### src/rtl/multicycle_control_pkg.sv
// Shared types and constants for the LEGv8 multi-cycle main control FSM.
// The opcode constants are also used by the ALU control decoder.
package multicycle_control_pkg;

    localparam int OPC_BITS = 11;
    typedef logic [OPC_BITS-1:0] opc_t;

    typedef enum logic [3:0] {
        IDLE    = 4'd0,
        FETCH   = 4'd1,
        DECODE  = 4'd2,
        EXEC_R  = 4'd3,
        WB_R    = 4'd4,
        ADDR    = 4'd5,
        MEM_RD  = 4'd6,
        WB_LD   = 4'd7,
        MEM_WR  = 4'd8,
        BR_CBZ  = 4'd9,
        BR_B    = 4'd10,
        ILLEGAL = 4'd11
    } state_t;

    typedef enum logic [2:0] {
        CLS_RTYPE,
        CLS_LOAD,
        CLS_STORE,
        CLS_CBZ,
        CLS_B,
        CLS_ILL
    } opclass_t;

    localparam logic [1:0] ALUOP_ADD   = 2'b00;
    localparam logic [1:0] ALUOP_PASSB = 2'b01;
    localparam logic [1:0] ALUOP_RTYPE = 2'b10;

    localparam opc_t OPC_ADD  = 11'b100_0101_1000;
    localparam opc_t OPC_SUB  = 11'b110_0101_1000;
    localparam opc_t OPC_AND  = 11'b100_0101_0000;
    localparam opc_t OPC_ORR  = 11'b101_0101_0000;
    localparam opc_t OPC_LDUR = 11'b111_1100_0010;
    localparam opc_t OPC_STUR = 11'b111_1100_0000;

    // CBZ is identified by its top 8 bits, B by its top 6 bits.
    localparam opc_t OPC_CBZ      = 11'b101_1010_0000;
    localparam opc_t OPC_CBZ_MASK = 11'b111_1111_1000;
    localparam opc_t OPC_B        = 11'b000_1010_0000;
    localparam opc_t OPC_B_MASK   = 11'b111_1110_0000;

    function automatic logic opc_match(input opc_t opc, input opc_t value, input opc_t mask);
        return (opc & mask) == (value & mask);
    endfunction

endpackage

### src/rtl/multicycle_control_opcode_class.sv
// Combinational opcode classifier: maps an 11-bit LEGv8 opcode to its
// instruction class (R-type, load, store, CBZ, B or illegal).
module mc_opcode_class
    import multicycle_control_pkg::*;
(
    input  opc_t     opc,
    output opclass_t cls
);

    always_comb begin
        cls = CLS_ILL;
        if (opc == OPC_ADD || opc == OPC_SUB || opc == OPC_AND || opc == OPC_ORR) begin
            cls = CLS_RTYPE;
        end else if (opc == OPC_LDUR) begin
            cls = CLS_LOAD;
        end else if (opc == OPC_STUR) begin
            cls = CLS_STORE;
        end else if (opc_match(opc, OPC_CBZ, OPC_CBZ_MASK)) begin
            cls = CLS_CBZ;
        end else if (opc_match(opc, OPC_B, OPC_B_MASK)) begin
            cls = CLS_B;
        end
    end

endmodule

### src/rtl/multicycle_control.sv
// LEGv8 multi-cycle main control FSM with memory handshake and retire counter.
// Define MC_ILLEGAL_TRAP_EN to hold in ILLEGAL until reset instead of retiring a NOP.
module multicycle_control
    import multicycle_control_pkg::*;
#(
    parameter int OPC_W = 11,
    parameter int CNT_W = 32
) (
    input  logic             clk,
    input  logic             rst_n,
    input  logic [OPC_W-1:0] opCode,
    input  logic             zero,
    input  logic             mem_ready,
    output logic             mem_req,
    output logic [1:0]       ALUOp,
    output logic             Reg2Loc,
    output logic             ALUSrc,
    output logic             MemtoReg,
    output logic             RegWrite,
    output logic             MemRead,
    output logic             MemWrite,
    output logic             IRWrite,
    output logic             PCWrite,
    output logic             PCSrcUncond,
    output logic             illegal,
    output logic [CNT_W-1:0] instr_count,
    output logic [3:0]       state
);

    state_t   state_q, state_d;
    opc_t     opc_q;
    opc_t     opc_sel;
    opclass_t cls;
    logic     retire;

    // Branch in DECODE on the incoming opcode (the value being latched);
    // everywhere else only the latched copy is visible.
    assign opc_sel = (state_q == DECODE) ? opc_t'(opCode) : opc_q;

    mc_opcode_class u_class (
        .opc (opc_sel),
        .cls (cls)
    );

    // NOTE: sequential state uses non-blocking assignments so every register
    // samples the pre-edge values, independent of statement order.
    always_ff @(posedge clk or negedge rst_n) begin
        if (!rst_n) begin
            state_q     <= IDLE;
            opc_q       <= '0;
            instr_count <= '0;
        end else begin
            state_q <= state_d;
            if (state_q == DECODE) begin
                opc_q <= opc_t'(opCode);
            end
            if (retire) begin
                instr_count <= instr_count + CNT_W'(1);
            end
        end
    end

    // NOTE: every output gets a default before the case so no path can
    // leave a signal unassigned and infer a latch.
    always_comb begin
        state_d     = state_q;
        retire      = 1'b0;
        mem_req     = 1'b0;
        ALUOp       = ALUOP_ADD;
        Reg2Loc     = 1'b0;
        ALUSrc      = 1'b0;
        MemtoReg    = 1'b0;
        RegWrite    = 1'b0;
        MemRead     = 1'b0;
        MemWrite    = 1'b0;
        IRWrite     = 1'b0;
        PCWrite     = 1'b0;
        PCSrcUncond = 1'b0;
        illegal     = 1'b0;

        case (state_q)
            IDLE: state_d = FETCH;
            FETCH: begin
                mem_req = 1'b1;
                MemRead = 1'b1;
                if (mem_ready) begin
                    IRWrite = 1'b1;
                    PCWrite = 1'b1;
                    state_d = DECODE;
                end
            end
            DECODE: begin
                case (cls)
                    CLS_RTYPE:           state_d = EXEC_R;
                    CLS_LOAD, CLS_STORE: state_d = ADDR;
                    CLS_CBZ:             state_d = BR_CBZ;
                    CLS_B:               state_d = BR_B;
                    default:             state_d = ILLEGAL;
                endcase
            end
            EXEC_R: begin
                ALUOp   = ALUOP_RTYPE;
                state_d = WB_R;
            end
            WB_R: begin
                RegWrite = 1'b1;
                retire   = 1'b1;
                state_d  = FETCH;
            end
            ADDR: begin
                ALUSrc  = 1'b1;
                state_d = (cls == CLS_LOAD) ? MEM_RD : MEM_WR;
            end
            MEM_RD: begin
                mem_req = 1'b1;
                MemRead = 1'b1;
                if (mem_ready) begin
                    state_d = WB_LD;
                end
            end
            WB_LD: begin
                RegWrite = 1'b1;
                MemtoReg = 1'b1;
                retire   = 1'b1;
                state_d  = FETCH;
            end
            MEM_WR: begin
                mem_req  = 1'b1;
                MemWrite = 1'b1;
                Reg2Loc  = 1'b1;
                if (mem_ready) begin
                    retire  = 1'b1;
                    state_d = FETCH;
                end
            end
            BR_CBZ: begin
                ALUOp   = ALUOP_PASSB;
                Reg2Loc = 1'b1;
                PCWrite = zero;
                retire  = 1'b1;
                state_d = FETCH;
            end
            BR_B: begin
                PCWrite     = 1'b1;
                PCSrcUncond = 1'b1;
                retire      = 1'b1;
                state_d     = FETCH;
            end
            ILLEGAL: begin
                illegal = 1'b1;
`ifdef MC_ILLEGAL_TRAP_EN
                state_d = ILLEGAL;
`else
                retire  = 1'b1;
                state_d = FETCH;
`endif
            end
            default: state_d = IDLE;
        endcase
    end

    assign state = state_q;

endmodule

### config.mk
export PLATFORM = ihp-sg13g2
export DESIGN_NAME = multicycle_control
export DESIGN_NICKNAME = d
export VERILOG_FILES = /design/src/rtl/multicycle_control_pkg.sv /design/src/rtl/multicycle_control_opcode_class.sv /design/src/rtl/multicycle_control.sv
export SDC_FILE = /design/constraint.sdc
export NUM_CORES = 1
export LEC_CHECK = 0
export BUFFER_PORTS_ARGS = -buffer_cell sg13g2_buf_2
export CAP_MARGIN = 15
export CORE_UTILIZATION = 58
export DETAILED_ROUTE_END_ITERATION = 8
export GPL_TIMING_DRIVEN = 0
export PLACE_DENSITY = 0.84
export SYNTH_ARGS = -nofsm -noshare
export SYNTH_HDL_FRONTEND = slang
export SYNTH_HIERARCHICAL = 1
export SYNTH_SLANG_ARGS = --single-unit
### constraint.sdc
create_clock -name clk -period 3.6 [get_ports clk]
set_input_delay 0.72 -clock clk [delete_from_list [all_inputs] [get_ports clk]]
set_output_delay 0.72 -clock clk [all_outputs]
set_load 0.1 [all_outputs]
After elaboration in Yosys (flattened, before gate mapping)
Index checks and enable logic that the tools add are counted.
Operators by class
  add/sub/neg operators: 1
  equal/unequal tests: 26
  muxes and demuxes: 26
  reduce and logical (&&, ||, !) cells: 13
Operators by type and width (count)
  11-bit == test, second input constant: 6
  32-bit by 1-bit adder with 32-bit output, second input constant: 1
  4-bit one-hot mux with 7 select lines: 1
  4-bit by 3-bit == test with 1-bit output, second input constant: 4
  4-bit == test, second input constant: 4
  4-bit two-way mux: 4
  4-bit one-hot mux with 4 select lines: 1
  1-bit two-way mux: 12
  3-bit two-way mux: 4
  11-bit two-way mux: 1
  4-bit by 2-bit == test with 1-bit output, second input constant: 2
  8-bit == test, second input constant: 1
  2-bit OR reduction: 4
  3-bit by 2-bit == test with 1-bit output, second input constant: 2
  6-bit by 3-bit == test with 1-bit output, second input constant: 1
  2-bit inequality test, second input constant: 3
  6-bit OR reduction: 1
  5-bit OR reduction: 1
  4-bit by 1-bit == test with 1-bit output, second input constant: 1
  4-bit logical NOT: 1
  2-bit one-hot mux with 2 select lines: 1
  3-bit by 1-bit == test with 1-bit output, second input constant: 1
  3-bit == test, second input constant: 1
  3-bit logical NOT: 1
  other kinds (5): 7
Word-level totals
  register bits: 47
  input port bits: 15
  output and inout port bits: 49
  logic and storage cells: 69

Longest topological paths before layout
Gate-level depths: netlist of run 1.
  word-level depth: 12
  mapped depth: 14

Cells and area by module
Netlist of run 1, hierarchy kept.
Modules (own cells, without submodules)
  multicycle_control: times used 1, cells each 223, area an instance 4294.5 sq um, seq. area each 2302.5 sq um
  mc_opcode_class: times used 1, cells each 23, area an instance 232.2 sq um, seq. area each 0.0 sq um

Worst setup path after synthesis of run 1
Ideal clock, no wire load.
  kind: reg-to-output
  start: register state_q[2] (netlist: state[2])
  end: output port mem_req
  data arrival time: 2.245 ns
  required time: 2.880 ns
  path slack: 0.635 ns
  stages on the path, launching flop included: 5
  buffers on the path: 1
  cells stage by stage: dfrbpq_1 buf_8 nand2b_1 nor3_1 or2_1
Between the ends
  longest elaborated chain between the ends: 3
  elaborated cells between the ends (all ways): 5
  those cells by class: 3 x eq/ne; 1 x mux; 1 x reduce/logical
RTL lines
  start: declaration: RTL line multicycle_control.sv:30  | state_t state_q, state_d;
  start signal: assignment: RTL line multicycle_control.sv:53  | state_q <= state_d;
  4-bit == test (tied with other cells): RTL line multicycle_control.sv:81  | case (state_q)
  3-bit OR reduction (no source line) *
  1-bit two-way mux *: RTL line multicycle_control.sv:81
  end: declaration: RTL line multicycle_control.sv:14  | output logic mem_req,
Every way passes the cells marked *; elsewhere a longest branch is shown, timed or not.

Worst setup path in the final report of run 1
  start: register state_q[1] (netlist: state[1])
  end: register state_q[1] (netlist: state[1])
Between the ends
  elaborated cells between the ends (all ways): 43
  those cells by class: 26 x eq/ne; 9 x mux; 8 x reduce/logical
RTL lines
  4-bit by 2-bit == test with 1-bit output *: RTL line multicycle_control.sv:38  | assign opc_sel = (state_q == DECODE) ? opc_t'(opCode) : opc_q;
  11-bit two-way mux *
  net opc_sel[8]: RTL line multicycle_control.sv:32  | opc_t opc_sel;
  8-bit == test / 11-bit == test (equally long branches): RTL line multicycle_control_pkg.sv:50, multicycle_control_opcode_class.sv:12
  3-bit two-way mux / 1-bit logical OR (equally long branches): RTL line multicycle_control_opcode_class.sv:18, multicycle_control_opcode_class.sv:12
  3-bit two-way mux / 1-bit logical OR (equally long branches): RTL line multicycle_control_opcode_class.sv:16, multicycle_control_opcode_class.sv:12
  3-bit two-way mux / 1-bit logical OR (equally long branches): RTL line multicycle_control_opcode_class.sv:14, multicycle_control_opcode_class.sv:12
  3-bit two-way mux *: RTL line multicycle_control_opcode_class.sv:12  | if (opc == OPC_ADD || opc == OPC_SUB || opc == OPC_AND || opc == OPC_ORR) begin
  net cls[2]: RTL line multicycle_control.sv:33  | opclass_t cls;
  3-bit by 1-bit == test with 1-bit output / 3-bit by 2-bit == test with 1-bit output (equally long branches): RTL line multicycle_control.sv:93, multicycle_control.sv:112
  2-bit OR reduction: RTL line multicycle_control.sv:93  | case (cls)
  4-bit one-hot mux with 4 select lines: RTL line multicycle_control.sv:93
  4-bit one-hot mux with 7 select lines *: RTL line multicycle_control.sv:81
Mark *: on every way through the listed nets, which the timed path passes. The rest lies on a longest branch.
A chain may end at the register's enable or synchronous reset.

==> results_dict.tcl, run 1 <==
set metrics [dict create \
    status "finished clean" \
    grt_pass1_vias 2074 \
    hpwl_um 6440 \
    synth_top_area_cell "dfrbpq_1" \
    via_count 2003 \
    grt-ovfl-total 0 \
    critPathKind "flop to flop" \
    powerDensity_nw_per_um2 367 \
    drt.antenna.violating_nets 0 \
    setup_viol 0 \
    yosysWarnings 4 \
    cp.arrival_ns 2.55 \
    clock_sinks 47 \
    worst_setup_path_end_kind "flop" \
    grt_max_degree 9 \
    maxCapViolations 0 \
    numPortBuffers 63 \
    fanout_violations 0 \
    period_needed_ns 2.45 \
    fin_total_pwr_mw 1.96 \
    fin_worst_skew_ns 0.00606 \
    yosysMostFrequentCell "dfrbpq_1" \
    ys_ff_latch 47 \
    path_buf_inv 2 \
    clk_latency_ns 0.23 \
    cp-start-kind "flop" \
    wire_per_inst_um 24.4 \
    ys_types 33 \
    cts_tree "done" \
    num_tap_cells 0 \
    syn-cell-area_sq_um 4530 \
    initial_core_util_pct 59.3 \
    drive_gt1_share_pct 25.4 \
    clock-root-buffer "buf_4" \
    ys.flop_type "dfrbpq_1" \
    first_iter_violations 153 \
    core-area_sq_um 7640 \
    fin_crit_sh_pct 68.0 \
    drc 0 \
    cts_hold_buf 0 \
    drt-pass1-iter-count 4 \
    n_antenna_cell 0 \
    cts_resized 0 \
    track_usage_pct 7.61 \
    die_y_um 123 \
    cp.required_ns 3.70 \
    crit_path_max_incr_delay_ns 0.31 \
    grt_first_pass_wirelength_um 13100 \
    seq_area_frac_synth_pct 50.9 \
    fin_setup_tns_ns 0 \
    synth_area_leaders "dfrbpq_1, xnor2_1, mux2_1" \
    ys_top_cells_by_count "dfrbpq_1, xnor2_1, nor2_1, nand2_1" \
    clock_path_buffers 2 \
    slew_headroom_pct 86.0 \
    cpMaxStageDelayCell "nor2b_1" \
    fill_cells 373 \
    dieArea_sq_um 15200 \
    antenna_found_initial 0 \
    cp_max_fo 8 \
    pin_count 64 \
    die_w_um 123 \
    postCtsSetupBuffers 0 \
    p_leak_nw 173 \
    syn_inst 246 \
    rows 23 \
    numCtsBuffers 9 \
    totalWireLength_um 8180 \
    vias_per_cell 5.98 \
    cts_max_level 3 \
    area_delta_synth_final_pct 18.2 \
    finalHoldViolCount 0 \
    final_max_slew_viol_count 0 \
    rsz0062_at_grt "no" \
    critPathTopFamily "simple AND/OR/NAND/NOR gates" \
    max_freq_mhz 409 \
    place.gp.congestion 0.526 \
    syn_area_per_cell_sq_um 18.4 \
    hold_class "flop to flop" \
    syn-num-nets 261 \
    nets 351 \
    path_cells "nor2b_1 -> nand2_1 -> buf_1 -> buf_1 -> mux2_1 -> nor2b_2 -> nand2_1 -> o21ai_1 -> a21oi_1 -> nand2b_1 -> nor2_1 -> a22oi_1 -> or3_1 -> a22oi_1" \
    peakVddDrop_v 0.00292 \
    worst_slew_pin_slew_ns 0.350 \
    clk_pin_slew_worst_paths_ns 0.05 \
    yosys.area.top_type_share_pct 50.9 \
]
-- layout by cell type (no fill, tap or decap), types with 3 or more instances in the layout --
| master | n |
|---|---|
| nand3_1 | 9 |
| buf_4 | 9 |
| nand3b_1 | 3 |
| a21o_1 | 3 |
| nor2_1 | 24 |
| nand2b_1 | 6 |
| nand2_1 | 15 |
| a21oi_1 | 3 |
| buf_2 | 65 |
| or3_1 | 3 |
| nor2b_2 | 3 |
| and4_1 | 7 |
| nand4_1 | 13 |
| xor2_1 | 7 |
| buf_1 | 21 |
| mux2_1 | 13 |
| buf_8 | 3 |
| and2_1 | 8 |
| inv_1 | 6 |
| nor3_1 | 6 |
| xnor2_1 | 27 |
| and3_1 | 4 |
| a22oi_1 | 7 |
| dfrbpq_1 | 47 |
| nor2b_1 | 7 |
| o21ai_1 | 8 |
-- registers in the layout, summed over array words and instances, names as in the netlist --
register,count
instr_count,32
state,4
opc_q,11
-- cell families after synthesis --
| family | count (synthesis) | share of synthesized area [%] |
|---|---|---|
| AO/OA/AOI/OAI | 22 | 5.04 |
| XOR/XNOR | 34 | 10.9 |
| AND/OR/NAND/NOR | 114 | 24.4 |
| flip-flops | 47 | 50.9 |
| buffers and inverters | 16 | 3.61 |
| multiplexers | 13 | 5.21 |
-- stage by stage --
stage | cells | area [sq um] | hold WS [ns] | utilization (%) | setup slack, ns
final | 335 | 5350 | 0.292 | 70.1 | 1.15
after global routing | 335 | 5350 | 0.307 | 70.1 | 0.944
after CTS | 335 | 5350 | 0.296 | 70.1 | 1.18
after detailed placement | 325 | 5210 | 0.283 | 68.3 | 1.21
after global placement | 309 | 5100 | 0.271 | 66.8 | 1.35
after floorplan | 246 | 4530 | 0.312 | - | 0.635
-- where the power goes --
group / total (mW) / switching (mW) / internal (mW)
clock network: 0.203 / 0.110 / 0.0927
logic: 0.846 / 0.592 / 0.254
registers: 0.914 / 0.0511 / 0.863
total: 1.96 / 0.753 / 1.21
-- per-layer routing --
layer | track usage [%] | vias up | routed length [um]
Metal4 | 0.246 | 0 | 175
Metal1 | - | 1073 | -
Metal2 | 20.8 | 901 | 4630
Metal3 | 10.8 | 29 | 3370
Metal5 | 0 | - | 0
-- path summary, 6_finish.rpt --
kind	start	endpoint	slack, ns	cells after the start
min reg2reg	instr_count[27]	instr_count[27]	0.29	1
min	instr_count[27]	instr_count[27]	0.29	1
max in group asynchronous	rst_n	instr_count[16]	2.26	4
max reg2reg	state[1]	state[1]	1.15	14
max	state[1]	state[1]	1.15	14
min in group asynchronous	rst_n	instr_count[30]	0.99	3
-- final cells by class --
type	instances	area (sq um)	area share, %
timing repair buffer	79	688	12.9
clock inverter	1	5.44	0.102
clock buffer	9	131	2.44
multi-input combinational	183	2060	38.5
sequential	47	2300	43.0
inverter	6	38.1	0.712
buffer	10	125	2.34
Power figures use the tool's default switching activity.
==> run 2, diff against run 1 <==
--- a/config.mk
+++ b/config.mk
@@ -7,10 +7,10 @@
 export LEC_CHECK = 0
 export BUFFER_PORTS_ARGS = -buffer_cell sg13g2_buf_2
 export CAP_MARGIN = 15
-export CORE_UTILIZATION = 58
+export CORE_UTILIZATION = 54
 export DETAILED_ROUTE_END_ITERATION = 8
 export GPL_TIMING_DRIVEN = 0
-export PLACE_DENSITY = 0.84
+export PLACE_DENSITY = 0.79
 export SYNTH_ARGS = -nofsm -noshare
 export SYNTH_HDL_FRONTEND = slang
 export SYNTH_HIERARCHICAL = 1
==> constraint.sdc (replaced) <==
create_clock -name clk -period 2.5 [get_ports clk]
set_input_delay 0.5 -clock clk [delete_from_list [all_inputs] [get_ports clk]]
set_output_delay 0.5 -clock clk [all_outputs]
set_load 0.1 [all_outputs]
==> run 2 against run 1 <==
  * Setup slack lost 0.96 ns
  * Largest power group unchanged
  * Count of clock-buffer cells in the layout is the same
  * Core utilization shrank 2.4 points
  * Cell count is the same
  * Combinational power grew 47%
  * Clock skew shrank 0.0015 ns
  * Hold slack gained 0.00082 ns
  * Maximum frequency grew 6.3%
  * Critical path depth grew 2
==> results_dict.tcl, run 2 (synthesized netlist as in run 1, its figures left out) <==
set metrics [dict create \
    grt_use_metal2_pct 20.3 \
    grt_first_pass_wirelength_um 13400 \
    mostFrequentLayoutCells "buf_2, dfrbpq_1, xnor2_1" \
    num_tap_cells 0 \
    n_antenna_cell 0 \
    hold_class "flop to flop" \
    peakVddDrop_v 0.00518 \
    drive_gt1_share_pct 26.6 \
    cp.required_ns 2.59 \
    worst_setup_path_end_kind "flop" \
    setup_viol 0 \
    p_leak_nw 194 \
    clock-root-buffer "buf_4" \
    cp-start-kind "flop" \
    fill_cells 379 \
    vias_per_cell 6.01 \
    grt-ovfl-total 0 \
    finalHoldViolCount 0 \
    fin_worst_skew_ns 0.00454 \
    worst_slew_pin_slew_ns 0.277 \
    max_freq_mhz 434 \
    nets 351 \
    postCtsSetupBuffers 0 \
    numPortBuffers 63 \
    powerDensity_nw_per_um2 530 \
    clk_latency_ns 0.23 \
    cts_max_level 3 \
    largest_reg_flops 32 \
    clock_sinks 47 \
    drt.antenna.violating_nets 0 \
    status "finished clean" \
    largest_register "instr_count" \
    fin_setup_tns_ns 0 \
    critPathKind "flop to flop" \
    first_iter_violations 111 \
    wire_per_inst_um 25.3 \
    pin_count 64 \
    final_max_slew_viol_count 0 \
    initial_core_util_pct 57.1 \
    place.gp.congestion 0.516 \
    period_needed_ns 2.30 \
    drc 0 \
    dpl.cell_count 325 \
    metal4_usage_pct 0.297 \
    area_delta_synth_final_pct 18.6 \
    maxCapViolations 0 \
    cts_tree "done" \
    track_usage_pct 7.53 \
    stdcell_count 335 \
    die_w_um 127 \
    clk_pin_slew_worst_paths_ns 0.05 \
    fanout_violations 0 \
    rsz0062_at_grt "no" \
    die_y_um 127 \
    totalWireLength_um 8470 \
    clock_path_buffers 2 \
    cp_max_fo 8 \
    slew_headroom_pct 89.0 \
    via_count 2015 \
    grt_use_metal3_pct 10.7 \
    dieArea_sq_um 16000 \
    grt_most_used_layer "Metal2" \
    drt-pass1-iter-count 4 \
    rows 23 \
    utilization_pct 67.7 \
    final_common_cell "buf_2" \
    numCtsBuffers 9 \
    grt_pass1_vias 2103 \
    antenna_found_initial 0 \
    fin_total_pwr_mw 2.84 \
    grt_max_degree 9 \
    fin_crit_sh_pct 92.1 \
    hpwl_um 6790 \
    core-area_sq_um 7930 \
    cp.arrival_ns 2.40 \
]
-- run 2: cell types whose count changed in the layout (fill, tap and decap cells not counted) --
cell     before  now
buf_1        21   20
buf_2        65   66
nor2_1       24   23
nor2_2        0    1
nor2b_1       7    6
nor2b_2       3    4
nor3_1        6    5
nor3_2        1    2
-- run 2: final cells by class --
type                       instances  area (sq um)  area share (%)
timing repair buffer              79           689            12.8
multi-input combinational        183          2080            38.7
buffer                            10           125            2.33
clock buffer                       9           131            2.43
inverter                           6          38.1           0.710
sequential                        47          2300            42.9
clock inverter                     1          5.44           0.101
-- run 2: power breakdown --
part,switching [mW],internal (mW),total [mW]
registers,0.0758,1.24,1.32
logic,0.864,0.371,1.24
clock network,0.156,0.133,0.289
total,1.10,1.75,2.84
-- run 2: worst max-delay path: stages (launching register included) --
cell      delay (ns)
dfrbpq_1        0.20
buf_8           0.08
buf_1           0.14
nor2_2          0.12
nand2_1         0.10
buf_1           0.13
buf_2           0.15
mux2_1          0.19
nor2b_1         0.11
nand4_1         0.15
o21ai_1         0.07
a21oi_1         0.17
nand2b_1        0.14
nor2_1          0.08
a22oi_1         0.08
or3_1           0.15
a22oi_1         0.10
-- run 2: metal layers --
metal / vias to the layer above / routed length [um]
Metal1: 1072 / -
Metal2: 918 / 4820
Metal3: 25 / 3400
Metal4: 0 / 248
Metal5: - / 0
-- run 2: final timing paths --
check,startpoint,endpoint,slack [ns],depth (start not counted)
max,state[2],state[1],0.20,16
min,instr_count[26],instr_count[26],0.29,1
max reg2reg,state[2],state[1],0.20,16
min reg2reg,instr_count[26],instr_count[26],0.29,1
max in group asynchronous,rst_n,instr_count[25],1.37,4
min in group asynchronous,rst_n,opc_q[9],0.74,3
-- run 2: per-stage QoR --
step | worst slack (ns) | instance area (sq um) | hold WS (ns)
after floorplan | 0.0273 | 4530 | 0.312
after global placement | 0.246 | 5110 | 0.280
after detailed placement | 0.0841 | 5220 | 0.283
after CTS | 0.0518 | 5360 | 0.296
after global routing | 0.0437 | 5370 | 0.315
final | 0.198 | 5370 | 0.293
-- run 2: timing repair --
action / CTS / global route
resized for setup: 0 / 3
endpoints found under the hold margin: 0 / 0
hold buffers: 0 / 0
endpoints found under the setup margin: 0 / 3
==> run 3, diff against run 2 <==
==> constraint.sdc (replaced) <==
create_clock -name clk -period 2.6 [get_ports clk]
set_input_delay 0.52 -clock clk [delete_from_list [all_inputs] [get_ports clk]]
set_output_delay 0.52 -clock clk [all_outputs]
set_load 0.1 [all_outputs]
==> run 3 against run 2 <==
  * Core utilization fell by 0.069 points
  * Largest power group unchanged
  * Clock power down 4%
  * Wire length fell by 0.21%
  * Register-to-register slack got worse by 0.03 ns
  * Critical endpoint unchanged
  * Cell count did not move
  * Total power shrank 4.1%
  * Critical path depth unchanged
  * Non-clock buffer count stayed put
  * Combinational power fell by 5%
  * Sequential share of layout area about the same
  * Count of clock-buffer cells in the layout is the same
  * Maximum frequency decreased by 5.3%
==> results_dict.tcl, run 3 (synthesized netlist as in run 1, its figures left out) <==
set metrics [dict create \
    status "finished clean" \
    regToRegSetupSlack_ns 0.17 \
    cts_hold_buf 0 \
    numPortBuffers 63 \
    cts_tree "done" \
    hold_class "flop to flop" \
    numCtsBuffers 9 \
    cpMaxStageDelayCell "mux2_1" \
    rsz0062_at_grt "no" \
    fin_setup_tns_ns 0 \
    dieArea_sq_um 16000 \
    peakVddDrop_v 0.00498 \
    largest_reg_flops 32 \
    slew_headroom_pct 89.0 \
    postCtsSetupBuffers 0 \
    totalWireLength_um 8450 \
    hpwl_um 6790 \
    clk_latency_ns 0.22 \
    grt_first_pass_wirelength_um 13400 \
    pin_count 64 \
    drt-pass1-iter-count 4 \
    fin_crit_sh_pct 93.5 \
    holdCritStartpoint "instr_count[26]" \
    n_antenna_cell 0 \
    grt-ovfl-total 0 \
    grt_use_metal3_pct 10.7 \
    grt_pass1_vias 2103 \
    cp_max_fo 8 \
    worst_slew_pin_slew_ns 0.277 \
    num_tap_cells 0 \
    vias_per_cell 6.05 \
    cp.required_ns 2.69 \
    setup_viol 0 \
    first_iter_violations 100 \
    via_count 2027 \
    rr_endpoint "state[1]" \
    clk_pin_slew_worst_paths_ns 0.05 \
    drc 0 \
    path_buf_inv 4 \
    reg2reg_depth 16 \
    largest_register "instr_count" \
    wl_metal2_um 4720 \
    fanout_violations 0 \
    routed-wl-metal3_um 3400 \
    clock-root-buffer "buf_4" \
    grt_use_metal2_pct 20.3 \
    period_needed_ns 2.43 \
    mostFrequentLayoutCells "buf_2, dfrbpq_1, xnor2_1" \
    crit_start "state[2]" \
    track_usage_pct 7.53 \
    path_cells "buf_8 -> buf_1 -> nor2_1 -> nand2_1 -> buf_1 -> buf_1 -> mux2_1 -> nor2b_1 -> nand4_1 -> o21ai_1 -> a21oi_1 -> nand2b_1 -> nor2_1 -> a22oi_1 -> or3_1 -> a22oi_1" \
    area_delta_synth_final_pct 18.4 \
    max_freq_mhz 411 \
    cts_max_level 3 \
    metal4_usage_pct 0.297 \
    initial_core_util_pct 57.1 \
    final_common_cell "buf_2" \
    worst_setup_path_end_kind "flop" \
    critPathTopFamily "simple AND/OR/NAND/NOR gates" \
    nets 351 \
    powerDensity_nw_per_um2 509 \
    drt.antenna.violating_nets 0 \
    wire_per_inst_um 25.2 \
    cp-start-kind "flop" \
    antenna_found_initial 0 \
    wl_metal4_um 307 \
    clock_sinks 47 \
    critPathKind "flop to flop" \
    hold_depth 1 \
    maxCapViolations 0 \
    die_y_um 127 \
    clock_path_buffers 2 \
    core-area_sq_um 7930 \
    cp.arrival_ns 2.52 \
    fin_total_pwr_mw 2.73 \
    drive_gt1_share_pct 26.0 \
    fin_worst_skew_ns 0.00459 \
    p_leak_nw 194 \
    place.gp.congestion 0.516 \
    finalHoldViolCount 0 \
    grt_most_used_layer "Metal2" \
    r2r_start "state[2]" \
    cpMostUsedCell "buf_1" \
    rows 23 \
    final_max_slew_viol_count 0 \
    crit_path_max_incr_delay_ns 0.21 \
    holdPathEnd "instr_count[26]" \
    grt_max_degree 9 \
    die_w_um 127 \
]
## run 3: cell types whose count changed in the layout (fill, tap and decap cells not counted)
cell,previous run,this run
nor2_1,23,24
buf_2,66,65
buf_1,20,21
nor2_2,1,0
## run 3: worst max path at each step
stage                     depth (start not counted)        to
after global routing                             16  state[1]
after detailed placement                         14  state[1]
after global placement                           13  state[1]
after floorplan                                   4   mem_req
after CTS                                        14  state[1]
final                                            16  state[1]
## run 3: repair_timing
item | CTS | global route
endpoints found under the hold margin | 0 | 0
endpoints found under the setup margin | 0 | 1
resized for setup | 0 | 1
## run 3: metal layers
metal / share of wire, % / vias up
Metal5: 0.32 / -
Metal4: 3.6 / 3
Metal3: 40 / 34
Metal2: 56 / 918
Metal1: - / 1072
## run 3: area by class of cell
cell class | count | area [sq um]
clock buffer | 9 | 131
sequential | 47 | 2300
fill | 380 | 2570
clock inverter | 1 | 5.44
inverter | 6 | 38.1
timing repair buffer | 79 | 688
buffer | 10 | 125
multi-input combinational | 183 | 2070
## run 3: power by group
group / internal (mW) / switching [mW]
clock: 0.128 / 0.147
combinational: 0.355 / 0.830
sequential: 1.19 / 0.0723
total: 1.68 / 1.05
## run 3: through the flow
stage	setup WS (ns)	instances	hold WS [ns]	cell area, sq um	util, %
detailed placement	0.184	325	0.283	5220	65.9
global placement	0.346	309	0.280	5110	64.4
finish	0.169	335	0.292	5360	67.6
CTS	0.152	335	0.296	5360	67.6
floorplan	0.107	246	0.312	4530	-
global route	0.00579	335	0.315	5360	67.6
## run 3: worst reg2reg max path: stages, from the launching register on
cell      delay, ns
dfrbpq_1       0.20
buf_8          0.08
buf_1          0.13
nor2_1         0.17
nand2_1        0.12
buf_1          0.13
buf_1          0.19
mux2_1         0.21
nor2b_1        0.11
nand4_1        0.15
o21ai_1        0.07
a21oi_1        0.17
nand2b_1       0.14
nor2_1         0.08
a22oi_1        0.08
or3_1          0.15
a22oi_1        0.10
